## src/rtl/mssd_pkg.sv

```systemverilog
// mssd_pkg: shared types and constants for the mssd front end
package mssd_pkg;
   typedef enum logic [1:0] {
      IDLE         = 2'd0,
      PRESS_WAIT   = 2'd1,
      PRESSED      = 2'd2,
      RELEASE_WAIT = 2'd3
   } pb_state_t;
   localparam int PB_DB_DEFAULT  = 500000;
   localparam int PB_SYNC_STAGES = 2;
endpackage

```

## src/rtl/sync_2ff.sv

```systemverilog
// sync_2ff: 1-bit multi-flop synchronizer with synchronous reset to 0
module sync_2ff
   import mssd_pkg::*;
(
   input  logic clk,
   input  logic rst,
   input  logic d_i,
   output logic q_o
);
   logic [PB_SYNC_STAGES-1:0] sync_q;
   // shift the asynchronous level through the synchronizer chain
   always_ff @(posedge clk) begin
      if (rst) sync_q <= '0;
      else     sync_q <= {sync_q[PB_SYNC_STAGES-2:0], d_i};
   end
   assign q_o = sync_q[PB_SYNC_STAGES-1];
endmodule

```

## src/rtl/pb_serial_sampler.sv

```systemverilog
// pb_serial_sampler: debounced push-button strobe with serial bit capture (optional PB_PRESS_COUNT_EN adds press_count)
module pb_serial_sampler
   import mssd_pkg::*;
#(
   parameter int DB_CYCLES = PB_DB_DEFAULT
) (
   input  logic       clk,
   input  logic       rst,
   input  logic       clkPB,
   input  logic       SerIn,
`ifdef PB_PRESS_COUNT_EN
   output logic [7:0] press_count,
`endif
   output logic       bit_valid,
   output logic       bit_data,
   output logic       pb_level
);
   localparam int CNT_W = $clog2(DB_CYCLES + 1);
   localparam logic [CNT_W-1:0] CNT_LAST = CNT_W'(DB_CYCLES - 1);
   localparam logic [CNT_W-1:0] CNT_SAT  = CNT_W'(DB_CYCLES);
   logic             pb_s, ser_s;
   pb_state_t        state_q, state_d;
   logic [CNT_W-1:0] cnt_q, cnt_d, cnt_inc;
   logic             cap_q, cap_d;
   logic             fire;
   logic             bit_valid_q, bit_data_q;
   sync_2ff u_sync_pb  (.clk(clk), .rst(rst), .d_i(clkPB), .q_o(pb_s));
   sync_2ff u_sync_ser (.clk(clk), .rst(rst), .d_i(SerIn), .q_o(ser_s));
   assign cnt_inc = (cnt_q == CNT_SAT) ? cnt_q : cnt_q + 1'b1;
   // debounce FSM: a strobe fires only on the PRESS_WAIT -> PRESSED edge
   always_comb begin
      state_d = state_q;
      cnt_d   = cnt_q;
      cap_d   = cap_q;
      fire    = 1'b0;
      case (state_q)
         IDLE: if (pb_s) begin
            state_d = PRESS_WAIT;
            cnt_d   = '0;
            cap_d   = ser_s;
         end
         PRESS_WAIT: if (!pb_s) state_d = IDLE;
            else if (cnt_q == CNT_LAST) begin
               state_d = PRESSED;
               fire    = 1'b1;
            end else cnt_d = cnt_inc;
         PRESSED: if (!pb_s) begin
            state_d = RELEASE_WAIT;
            cnt_d   = '0;
         end
         RELEASE_WAIT: if (pb_s) state_d = PRESSED;
            else if (cnt_q == CNT_LAST) state_d = IDLE;
            else cnt_d = cnt_inc;
         default: state_d = IDLE;
      endcase
   end
   // state, counter, capture and registered outputs
   always_ff @(posedge clk) begin
      if (rst) begin
         state_q     <= IDLE;
         cnt_q       <= '0;
         cap_q       <= 1'b0;
         bit_valid_q <= 1'b0;
         bit_data_q  <= 1'b0;
      end else begin
         state_q     <= state_d;
         cnt_q       <= cnt_d;
         cap_q       <= cap_d;
         bit_valid_q <= fire;
         bit_data_q  <= fire ? cap_q : bit_data_q;
      end
   end
   assign bit_valid = bit_valid_q;
   assign bit_data  = bit_data_q;
   assign pb_level  = (state_q == PRESSED) || (state_q == RELEASE_WAIT);
`ifdef PB_PRESS_COUNT_EN
   logic [7:0] press_count_q;
   // count accepted presses, wrapping at 256
   always_ff @(posedge clk) begin
      if (rst) press_count_q <= '0;
      else     press_count_q <= press_count_q + {7'd0, fire};
   end
   assign press_count = press_count_q;
`endif
endmodule

```

## config.mk

```make
export PLATFORM = asap7
export DESIGN_NAME = pb_serial_sampler
export DESIGN_NICKNAME = d
export VERILOG_FILES = /design/src/rtl/mssd_pkg.sv /design/src/rtl/sync_2ff.sv /design/src/rtl/pb_serial_sampler.sv
export SDC_FILE = /design/constraint.sdc
export NUM_CORES = 1
export LEC_CHECK = 0
export BUFFER_PORTS_ARGS = -buffer_cell BUFx2_ASAP7_75t_R
export CAP_MARGIN = 20
export CORE_MARGIN = 3
export CORE_UTILIZATION = 54
export CORNER = BC
export DETAILED_ROUTE_END_ITERATION = 8
export MAX_ROUTING_LAYER = M5
export PLACE_DENSITY = 0.8
export SLEW_MARGIN = 20
export SYNTH_ARGS = -nofsm -noshare
export SYNTH_HDL_FRONTEND = slang
export SYNTH_SLANG_ARGS = --single-unit
```

## constraint.sdc

```tcl
# times in ps, capacitances in fF
create_clock -name clk -period 210 [get_ports clk]
set_input_delay 42 -clock clk [delete_from_list [all_inputs] [get_ports clk]]
set_output_delay 42 -clock clk [all_outputs]
set_load 1 [all_outputs]
```

**After elaboration in Yosys (flattened, before gate mapping)**

Index checks and enable logic that the tools add are counted.

- Output and inout port bits: 3
- Bits in registers: 28
- Bits in writable memories: 0
- Logic and storage cells: 41
- Bits in latches: 0
- Memories kept: 0
- Memory bits (read-only): 0

- Divide/modulo/power cells: 0
- $lt $le $gt $ge: 0
- Equality and inequality tests: 11
- Bitwise gates (word level): 0
- $mul: 0
- Reductions and logical operators: 5
- Mux-type cells: 17
- Shifts and indexed selects: 0
- $add $sub $neg: 1

Operator list:

| cell | count |
|---|---|
| 19-bit two-way mux | 6 |
| 19-bit one-hot mux with 4 select lines | 1 |
| 19-bit == test (second input constant) | 2 |
| 19-bit by 1-bit adder with 19-bit output (second input constant) | 1 |
| 2-bit two-way mux | 6 |
| 2-bit one-hot mux with 4 select lines | 1 |
| 4-bit AND reduction | 2 |
| 2-bit == test (second input constant) | 2 |
| 2-bit by 1-bit != test with 1-bit output (second input constant) | 2 |
| 2-bit != test (second input constant) | 2 |
| 1-bit two-way mux | 3 |
| 3-bit by 2-bit != test with 1-bit output (second input constant) | 1 |
| 3-bit != test (second input constant) | 1 |
| 2-bit by 1-bit == test with 1-bit output (second input constant) | 1 |
| 2-bit logical NOT | 1 |
| 2-bit AND reduction | 1 |
| 1-bit logical OR | 1 |

**Longest topological paths before layout**

Gate-level depths: netlist (run 1).

- Depth after elaboration: 5
- Depth in mapped cells: 7
- Mapped depth without buffers: 5

**Cells and area by module**

A second synthesis (run 1) with hierarchy kept.

- Cells, all modules: 206
- Area, all modules: 25.544 µm²

Modules (own cells, without submodules):

| module | instances | cells an instance | seq. area each (µm²) | area an instance (µm²) |
|---|---|---|---|---|
| pb_serial_sampler | 1 | 194 | 6.998 | 23.707 |
| sync_2ff | 2 | 6 | 0.583 | 0.919 |

**Worst setup path after synthesis (run 1)**

Ideal clock, no wire load.

- Path type: register -> register
- Start point: reg cnt_q[1]
- End point: reg cnt_q[17]
- Slack: -19.6 ps
- Period minus slack after synthesis: 229.6 ps
- Data arrival time: 214.6 ps
- Cell stages (with the launch flop): 6
- Path buffers: 0
- Setup time: 15.0 ps
- Cell sequence: DFFHQNx1 > OR5x1 > OR4x2 > OR5x1 > XOR2x2 > AND2x2

- Longest elaborated chain between the ends: 5
- Elaborated cells between the ends (all ways): 8

Ends and longest elaborated chain:

| element | RTL line | RTL |
|---|---|---|
| from (decl) | pb_serial_sampler.sv:23 | `logic [CNT_W-1:0] cnt_q, cnt_d, cnt_inc;` |
| from (signal assigned) | pb_serial_sampler.sv:67 | `cnt_q <= cnt_d;` |
| 19-bit by 1-bit adder with 19-bit output / 19-bit == test (equally long branches) | pb_serial_sampler.sv:29 | `assign cnt_inc = (cnt_q == CNT_SAT) ? cnt_q : cnt_q + 1'b1;` |
| 19-bit two-way mux | pb_serial_sampler.sv:29 |  |
| 19-bit two-way mux * | pb_serial_sampler.sv:43, pb_serial_sampler.sv:52 |  |
| 19-bit two-way mux, on equally long branches | pb_serial_sampler.sv:51, pb_serial_sampler.sv:42 |  |
| 19-bit one-hot mux with 4 select lines * | pb_serial_sampler.sv:36 | `case (state_q)` |

Mark *: on every way between the ends. The rest lies on a longest branch, timed or not. The select of a mux whose other input is x is not followed.
A chain may end at the register's enable or synchronous reset.

**Final worst setup path (run 1)**

- Start point: reg cnt_q[3]
- End point: reg cnt_q[17]

Same word-level chain as after synthesis.

==> impl_metrics.tcl, run 1 <==
set metrics [dict create \
    worstPathArrival_ps 248 \
    synth_comb_area_leader "simple AND/OR/NAND/NOR gates" \
    power.leakage_uw 0.0157 \
    end_kind "flop" \
    tightest_slew_ps 55.5 \
    dp_hpwl_um 243 \
    cpPeakStageDelay_ps 45 \
    synthesis.nets 147 \
    die_w_um 12.0 \
    yosysWarnings 1 \
    crit_buf_inv 0 \
    cts_buffers 3 \
    synth_seq_area_share_pct 41.7 \
    synth_common_cells "28 x DFFHQNx1, 14 x INVx1, 12 x OR3x1, 10 x AND3x1, 10 x OAI21x1" \
    syn_inst 143 \
    crit_chain "OR5x1, OR4x2, OR5x1, XOR2x2, AND2x2" \
    synth_area_leaders "DFFHQNx1 42%, OAI21x1 6.0%, OR3x1 5.4%" \
    clock.fmax_ghz 4.58 \
    rsz0062_at_grt "true" \
    grt-ovfl-total 0 \
    drv_slew 0 \
    drt_wl_total_um 308 \
    route.detailed.drc 0 \
    path_max_fanout 6 \
    crit_family "simple AND/OR/NAND/NOR gates" \
    slowest_stage "OR5x1" \
    timing.final.hold_violations 0 \
    grt_start_max_net_pins 18 \
    first_pass_iters 2 \
    io_pins 7 \
    status "complete, but fails checks" \
    gp_congestion 0.495 \
    min_period_ps 218 \
    via_per_inst 6.16 \
    final.setup_skew_ps 3.01 \
    tritoncts "built" \
    avgRoutedWirePerCell_um 1.47 \
    synthToLayoutAreaGrowth_pct 16.6 \
    synthFlopType "DFFHQNx1" \
    async_flop_share_pct 0 \
    vias 1288 \
    diodes 0 \
    slew_headroom_pct 82.7 \
    synth-xor-area-share_pct 4.09 \
    drive_above_1_share_pct 36.5 \
    grtUsageTotal_pct 3.34 \
    num_rows 21 \
    crit_type "flop to flop" \
    clkLatencyLatePin_ps 37 \
    io_buffers 6 \
    synth_cell_types 30 \
    syn_area_um2 19.6 \
    first_global_vias 1187 \
    power_density_nw_per_um2 13000 \
    crit_required_ps 240 \
    timing.max_cap.violations 0 \
    die_area_um2 145 \
    min_period_over_period_pct 104 \
    finalSetupViolations 1 \
    fin_nets 173 \
    start_kind "flop" \
    synth_simple_gate_area_share_pct 31.3 \
    ant_nets 0 \
    p_total_uw 296 \
    htreeDepth 1 \
    hold_class "primary input to flop" \
    peakVddDrop_mv 4.52 \
    clockBufferDepth 2 \
    synth-compound-area-share_pct 17.1 \
    cts.sinks 28 \
    synth-seq-cells 28 \
    yosysTopAreaCell "DFFHQNx1" \
    initial_core_util_pct 57.7 \
    drtIter0Drc 39 \
    yosysTopAreaCellShare_pct 41.7 \
    avgSynthCellArea_um2 0.137 \
    clk_transition_reported_paths_ps 31 \
    clockRootBuffer "BUFx2" \
    synthAdderAreaFrac_pct 0 \
    grt_pass1_wl_um 515 \
    crit_top_cell "OR5x1" \
    fp.dieH_um 12.0 \
    fp.coreArea_um2 34.0 \
    violations "setup timing" \
    synth.most_common_cell "DFFHQNx1" \
    layout_setup_ws_ps -8.37 \
    setup_tns_ps -8.37 \
]
-- power breakdown --
group / internal (µW) / switching [µW] / total (µW)
Clock: 19.7 / 56.1 / 75.8
Sequential: 202 / 0.947 / 202
Combinational: 6.84 / 10.9 / 17.7
-- cell type report --
class / count / area (µm²)
fillers: 178 / 11.1
inverters: 14 / 0.612
repair buffers: 27 / 2.33
clock buffers: 3 / 0.219
well taps: 42 / 1.22
multi-input cells: 95 / 10.3
flip-flops and latches: 28 / 8.16
-- flip-flops by register name, indices dropped and copies added, names as in the netlist --
signal,flops
u_sync_pb.sync_q,2
cnt_q,19
state_q,2
cap_q,1
bit_data,1
u_sync_ser.sync_q,2
bit_valid,1
-- kinds of logic (layout without fill, tap and decap cells) --
family	Yosys count	in the layout
buffers and inverters	20	44
xor gates and xnor gates	5	5
AOI/OAI and AO/OA	26	26
and+or+nand+nor	64	64
DFF	28	28
-- per-stage QoR --
step                hold WS (ps)  utilization, %  area, µm²  std cells  setup WS [ps]
floorplan                   32.8               -       19.6        143          -14.5
global placement            33.1            66.3       22.5        205          -5.57
detailed placement          33.3            66.3       22.5        205          -9.47
CTS                         12.8            67.0       22.8        208          -7.76
global route                11.3            67.2       22.8        209          -11.8
finish                      13.3            67.2       22.8        209          -8.37
-- per-layer routing --
| metal | up-vias | track usage [%] | routed length, µm |
|---|---|---|---|
| M5 | 0 | 0.631 | 6 |
| M2 | 689 | 5.59 | 121 |
| M4 | 6 | 0.863 | 22 |
| M3 | 46 | 5.27 | 158 |
| M1 | 547 | - | - |
| M6 | 0 | - | 0 |
| M7 | - | - | 0 |
-- placed cells by master (no fill, tap or decap), drive strengths merged --
master / n
AND2: 6
AND3: 11
AND4: 1
AND5: 1
AO21: 1
AO211: 1
AO31: 1
AOI21: 5
AOI211: 2
BUF: 30
DFFHQN: 28
INV: 14
NAND2: 7
NAND3: 1
NOR2: 6
OA21: 2
OA211: 3
OAI21: 10
OAI22: 1
OR2: 6
OR3: 16
OR4: 4
OR5: 5
XNOR2: 2
XOR2: 3
-- path summary, 6_finish.rpt --
check	from	to	slack, ps	cells after the start
setup reg to reg	cnt_q[3]$_SDFFE_PP0P_	cnt_q[17]$_SDFFE_PP0P_	-8	5
setup / recovery	cnt_q[3]$_SDFFE_PP0P_	cnt_q[17]$_SDFFE_PP0P_	-8	5
hold / removal	clkPB	u_sync_pb.sync_q[0]$_SDFF_PP0_	13	2
hold reg to reg	u_sync_ser.sync_q[0]$_SDFF_PP0_	u_sync_ser.sync_q[1]$_SDFF_PP0_	35	1
-- what timing repair did --
item | 4_1_cts | 5_1_grt
pin swaps | 1 | 1
hold buffers | 0 | 0
setup buffers | 0 | 1
setup endpoints to repair | 1 | 7
resized for setup | 0 | 0
Note: power is estimated with default switching activity, not from simulation.
==> run 2: changes to the inputs <==
- CORE_UTILIZATION: 54 -> 60
- PLACE_DENSITY: 0.8 -> 0.84
- SLEW_MARGIN: 20 -> unset
- clock period: 210 -> 241 ps (I/O delays scaled with it)
==> run 2 against run 1 <==
  * The flow now finishes without violations
  * Count of clock-buffer cells in the layout is the same
  * Worst setup slack gained 26 ps
  * Maximum frequency shrank 2.4%
  * Critical path type unchanged
  * Largest power group unchanged
  * Largest cell class unchanged
  * Sequential power shrank 12%
  * Clock skew grew 1.2 ps
  * Flip-flop and latch count is the same
  * Register-to-register slack gained 26 ps
  * Sequential share of layout area grew 1.9 points
==> impl_metrics.tcl, run 2 (synthesized netlist as in run 1, its figures left out) <==
set metrics [dict create \
    fin_nets 160 \
    clockBufferDepth 2 \
    crit_chain "OR5x1, OR4x2, BUFx3, OR3x4, XNOR2x2, AND2x2" \
    clock.fmax_ghz 4.47 \
    fp.dieH_um 11.7 \
    vias 1250 \
    initial_core_util_pct 64.0 \
    final_cell_mix "28 x DFFHQNx1, 14 x INVx1, 12 x OR3x1" \
    die_w_um 11.7 \
    crit_family "simple AND/OR/NAND/NOR gates" \
    io_buffers 6 \
    avgRoutedWirePerCell_um 1.53 \
    num_rows 20 \
    grt-ovfl-total 0 \
    ant_nets 0 \
    min_period_ps 224 \
    final.setup_skew_ps 4.25 \
    clk_transition_reported_paths_ps 36 \
    end_kind "flop" \
    first_pass_iters 2 \
    cts_buffers 3 \
    slowest_stage "DFFHQNx1" \
    ctsResizeCount 0 \
    cts.sinks 28 \
    final_common_cell "DFFHQNx1" \
    path_max_fanout 6 \
    htreeDepth 1 \
    tritoncts "built" \
    crit_type "flop to flop" \
    gp_congestion 0.502 \
    drt_wl_total_um 298 \
    rsz0062_at_grt "false" \
    io_pins 7 \
    min_period_over_period_pct 92.8 \
    largest_register "cnt_q" \
    slew_headroom_pct 83.0 \
    crit_buf_inv 1 \
    setup_tns_ps 0 \
    finalSetupViolations 0 \
    clockRootBuffer "BUFx2" \
    drtIter0Drc 36 \
    die_area_um2 137 \
    clkLatencyLatePin_ps 39 \
    status "finished clean" \
    drive_above_1_share_pct 31.6 \
    hold_class "primary input to flop" \
    grt_pass1_wl_um 503 \
    power.leakage_uw 0.0137 \
    postPlaceCellArea_um2 21.4 \
    cts_hold_buf 0 \
    worstPathArrival_ps 255 \
    peakVddDrop_mv 7.05 \
    start_kind "flop" \
    finish.instance_area_um2 21.7 \
    crit_required_ps 273 \
    n_fill_cell 150 \
    power_density_nw_per_um2 12300 \
    route.detailed.drc 0 \
    dp_hpwl_um 235 \
    tightest_slew_ps 54.5 \
    post-cts-setup-buffers 0 \
    grtUsageTotal_pct 3.44 \
    via_per_inst 6.41 \
    first_global_vias 1208 \
    timing.max_cap.violations 0 \
    drv_slew 0 \
    cpPeakStageDelay_ps 48 \
    largest_reg_flops 19 \
    diodes 0 \
    grt_start_max_net_pins 18 \
    fp.coreArea_um2 30.6 \
    timing.final.hold_violations 0 \
    synthToLayoutAreaGrowth_pct 10.6 \
]
-- run 2: per-stage QoR --
stage	instances	utilization [%]	worst slack, ps	total power (µW)	hold slack, ps
2_1_floorplan	143	-	11.4	197	32.8
3_3_place_gp	191	69.8	19.7	198	32.9
3_5_place_dp	191	69.8	17.8	198	33.2
4_1_cts	195	70.8	17.5	267	17.0
5_1_grt	195	70.8	12.5	272	15.9
6_report	195	70.8	17.2	267	16.7
-- run 2: final timing paths --
path                                                      from                              to  slack [ps]  cells after the start
worst max-delay path                     cnt_q[2]$_SDFFE_PP0P_          cnt_q[12]$_SDFFE_PP0P_          17                      6
worst min-delay path                                     clkPB  u_sync_pb.sync_q[0]$_SDFF_PP0_          17                      2
worst max register to register           cnt_q[2]$_SDFFE_PP0P_          cnt_q[12]$_SDFFE_PP0P_          17                      6
worst min register to register  u_sync_pb.sync_q[0]$_SDFF_PP0_  u_sync_pb.sync_q[1]$_SDFF_PP0_          35                      1
-- run 2: area by class of cell --
class / instances / area [µm²] / share of cell area, %
Multi-Input combinational cell: 95 / 10.3 / 47.5
Clock buffer: 3 / 0.219 / 1.01
Clock inverter: 1 / 0.0729 / 0.336
Timing Repair Buffer: 14 / 1.14 / 5.25
Sequential cell: 28 / 8.16 / 37.7
Inverter: 14 / 0.612 / 2.83
Tap cell: 40 / 1.17 / 5.38
-- run 2: power breakdown --
part	leakage, µW	total, µW	internal [µW]	switching, µW
clock	0.000179	75.1	19.7	55.3
sequential	0.00460	177	176	0.977
combinational	0.00894	14.9	5.65	9.29
total	0.0137	267	201	65.6
-- run 2: layer usage --
layer	vias up	track usage, %	wire length, µm
M7	-	-	0
M6	0	-	0
M2	665	5.59	113
M1	522	-	-
M3	53	5.55	157
M4	10	0.814	18
M5	0	0.763	8
==> run 3: changes to the inputs <==
- CORE_UTILIZATION: 60 -> 55
- PLACE_DENSITY: 0.84 -> 0.79
==> run 3 against run 2 <==
  * Critical path depth did not move
  * Count of clock-buffer cells in the layout did not move
  * Via count shrank 1.5%
  * Worst setup slack worse by 5.2 ps
  * Clock power down 0.8%
  * Cell count unchanged
  * Largest power group unchanged
==> impl_metrics.tcl, run 3 (synthesized netlist as in run 1, its figures left out) <==
set metrics [dict create \
    status "finished clean" \
    vias 1231 \
    cts_buffers 3 \
    layout_setup_ws_ps 12.0 \
    fp.coreArea_um2 33.7 \
    gp_congestion 0.495 \
    dp_hpwl_um 237 \
    crit_chain "OR5x1, OR4x2, BUFx3, OR3x4, XNOR2x2, AND2x2" \
    finalSetupViolations 0 \
    htreeDepth 1 \
    layout.cells.non_filler 195 \
    num_rows 21 \
    path_max_fanout 6 \
    fin_nets 158 \
    crit_required_ps 272 \
    end_kind "flop" \
    clockPowerShare_pct 28.0 \
    grtUsageTotal_pct 3.47 \
    route.detailed.drc 0 \
    combPwrFrac_pct 5.5 \
    cts.sinks 28 \
    io_pins 7 \
    crit_type "flop to flop" \
    grt-ovfl-total 0 \
    p_sw_share_pct 24.4 \
    min_period_ps 229 \
    tritoncts "built" \
    switchingPower_uw 65.0 \
    power.leakage_uw 0.0134 \
    timing.max_cap.violations 0 \
    rsz0062_at_grt "false" \
    crit_buf_inv 1 \
    setup_tns_ps 0 \
    avgRoutedWirePerCell_um 1.55 \
    die_area_um2 143 \
    clock.fmax_ghz 4.37 \
    post-cts-setup-buffers 0 \
    p_seq_share_pct 66.5 \
    grt_pass1_wl_um 511 \
    n_fill_cell 181 \
    hold_class "primary input to flop" \
    ctsResizeCount 0 \
    io_buffers 6 \
    initial_core_util_pct 58.2 \
    die_w_um 12.0 \
    pre_cts_ws_ps 13.7 \
    largest_register "cnt_q" \
    via_per_inst 6.31 \
    power_density_nw_per_um2 12300 \
    peakVddDrop_mv 3.35 \
    cts_hold_buf 0 \
    drv_slew 0 \
    clkLatencyLatePin_ps 38 \
    multiInputGateArea_um2 10.3 \
    crit_family "simple AND/OR/NAND/NOR gates" \
    min_period_over_period_pct 95.0 \
    worstPathArrival_ps 260 \
    finalCoreUtilization_pct 64.0 \
    clk_transition_reported_paths_ps 35 \
    first_global_vias 1197 \
    drtIter0Drc 50 \
    final.setup_skew_ps 3.35 \
    drive_above_1_share_pct 30.7 \
    grt_start_max_net_pins 18 \
    diodes 0 \
    largest_reg_flops 19 \
    postPlaceCellArea_um2 21.3 \
    timing.final.hold_violations 0 \
    ff_latch_area_um2 8.16 \
    first_pass_iters 3 \
    slew_headroom_pct 82.5 \
    final_common_cell "DFFHQNx1" \
    tightest_slew_ps 56.0 \
    clockRootBuffer "BUFx2" \
    dp.cells 191 \
    clockBufferDepth 2 \
    slowest_stage "DFFHQNx1" \
    fp.dieH_um 12.0 \
    drt_wl_total_um 303 \
    internal_power_uw 201 \
    cpPeakStageDelay_ps 50 \
    start_kind "flop" \
    ant_nets 0 \
    final_cell_mix "28 x DFFHQNx1, 14 x INVx1, 12 x OR3x1" \
    synthToLayoutAreaGrowth_pct 9.97 \
    finish.instance_area_um2 21.5 \
]
-- run 3: final timing paths --
path | cells past startpoint | end | slack (ps) | from
min reg2reg | 1 | u_sync_ser.sync_q[1]$_SDFF_PP0_ | 35 | u_sync_ser.sync_q[0]$_SDFF_PP0_
max reg2reg | 6 | cnt_q[12]$_SDFFE_PP0P_ | 12 | cnt_q[3]$_SDFFE_PP0P_
min | 2 | u_sync_ser.sync_q[0]$_SDFF_PP0_ | 18 | SerIn
max | 6 | cnt_q[12]$_SDFFE_PP0P_ | 12 | cnt_q[3]$_SDFFE_PP0P_
-- run 3: final cells by class --
type / count / area share (%)
clock buffer: 3 / 1.01
clock inverter: 1 / 0.338
inverter: 14 / 2.84
multi-input combinational: 95 / 47.8
sequential: 28 / 37.9
tap: 42 / 5.68
timing repair buffer: 12 / 4.47
-- run 3: power by group through the flow --
stage | Combinational, µW | Sequential (µW) | Clock [µW]
after floorplan | 13.5 | 183 | 0
after global placement | 14.3 | 184 | 0
after detailed placement | 14.5 | 184 | 0
after CTS | 14.6 | 177 | 75.8
after global routing | 15.3 | 177 | 80.2
final | 14.6 | 177 | 74.5
-- run 3: worst reg2reg max path, delay by kind of cell (launching register included) --
kind	cells	stage delay [ps]
XOR/XNOR	1	22
flip-flops	1	50
AND/OR/NAND/NOR	4	133
buffers and inverters	1	17
-- run 3: through the flow --
step	hold WS, ps	total power (µW)
5_1_grt	14.3	273
3_5_place_dp	33.4	198
3_3_place_gp	32.9	198
4_1_cts	16.8	267
6_report	17.8	266
2_1_floorplan	32.8	197
-- run 3: metal layers --
layer  routed length, µm  vias up  global-route usage [%]  part of all wire [%]
M7                     0        -                       -                     0
M6                     0        0                       -                     0
M5                    11        0                   0.872                   3.6
M4                    14        8                   0.943                   4.6
M3                   148       30                    5.17                    49
M2                   128      675                    5.94                    42
M1                     -      518                       -                     -
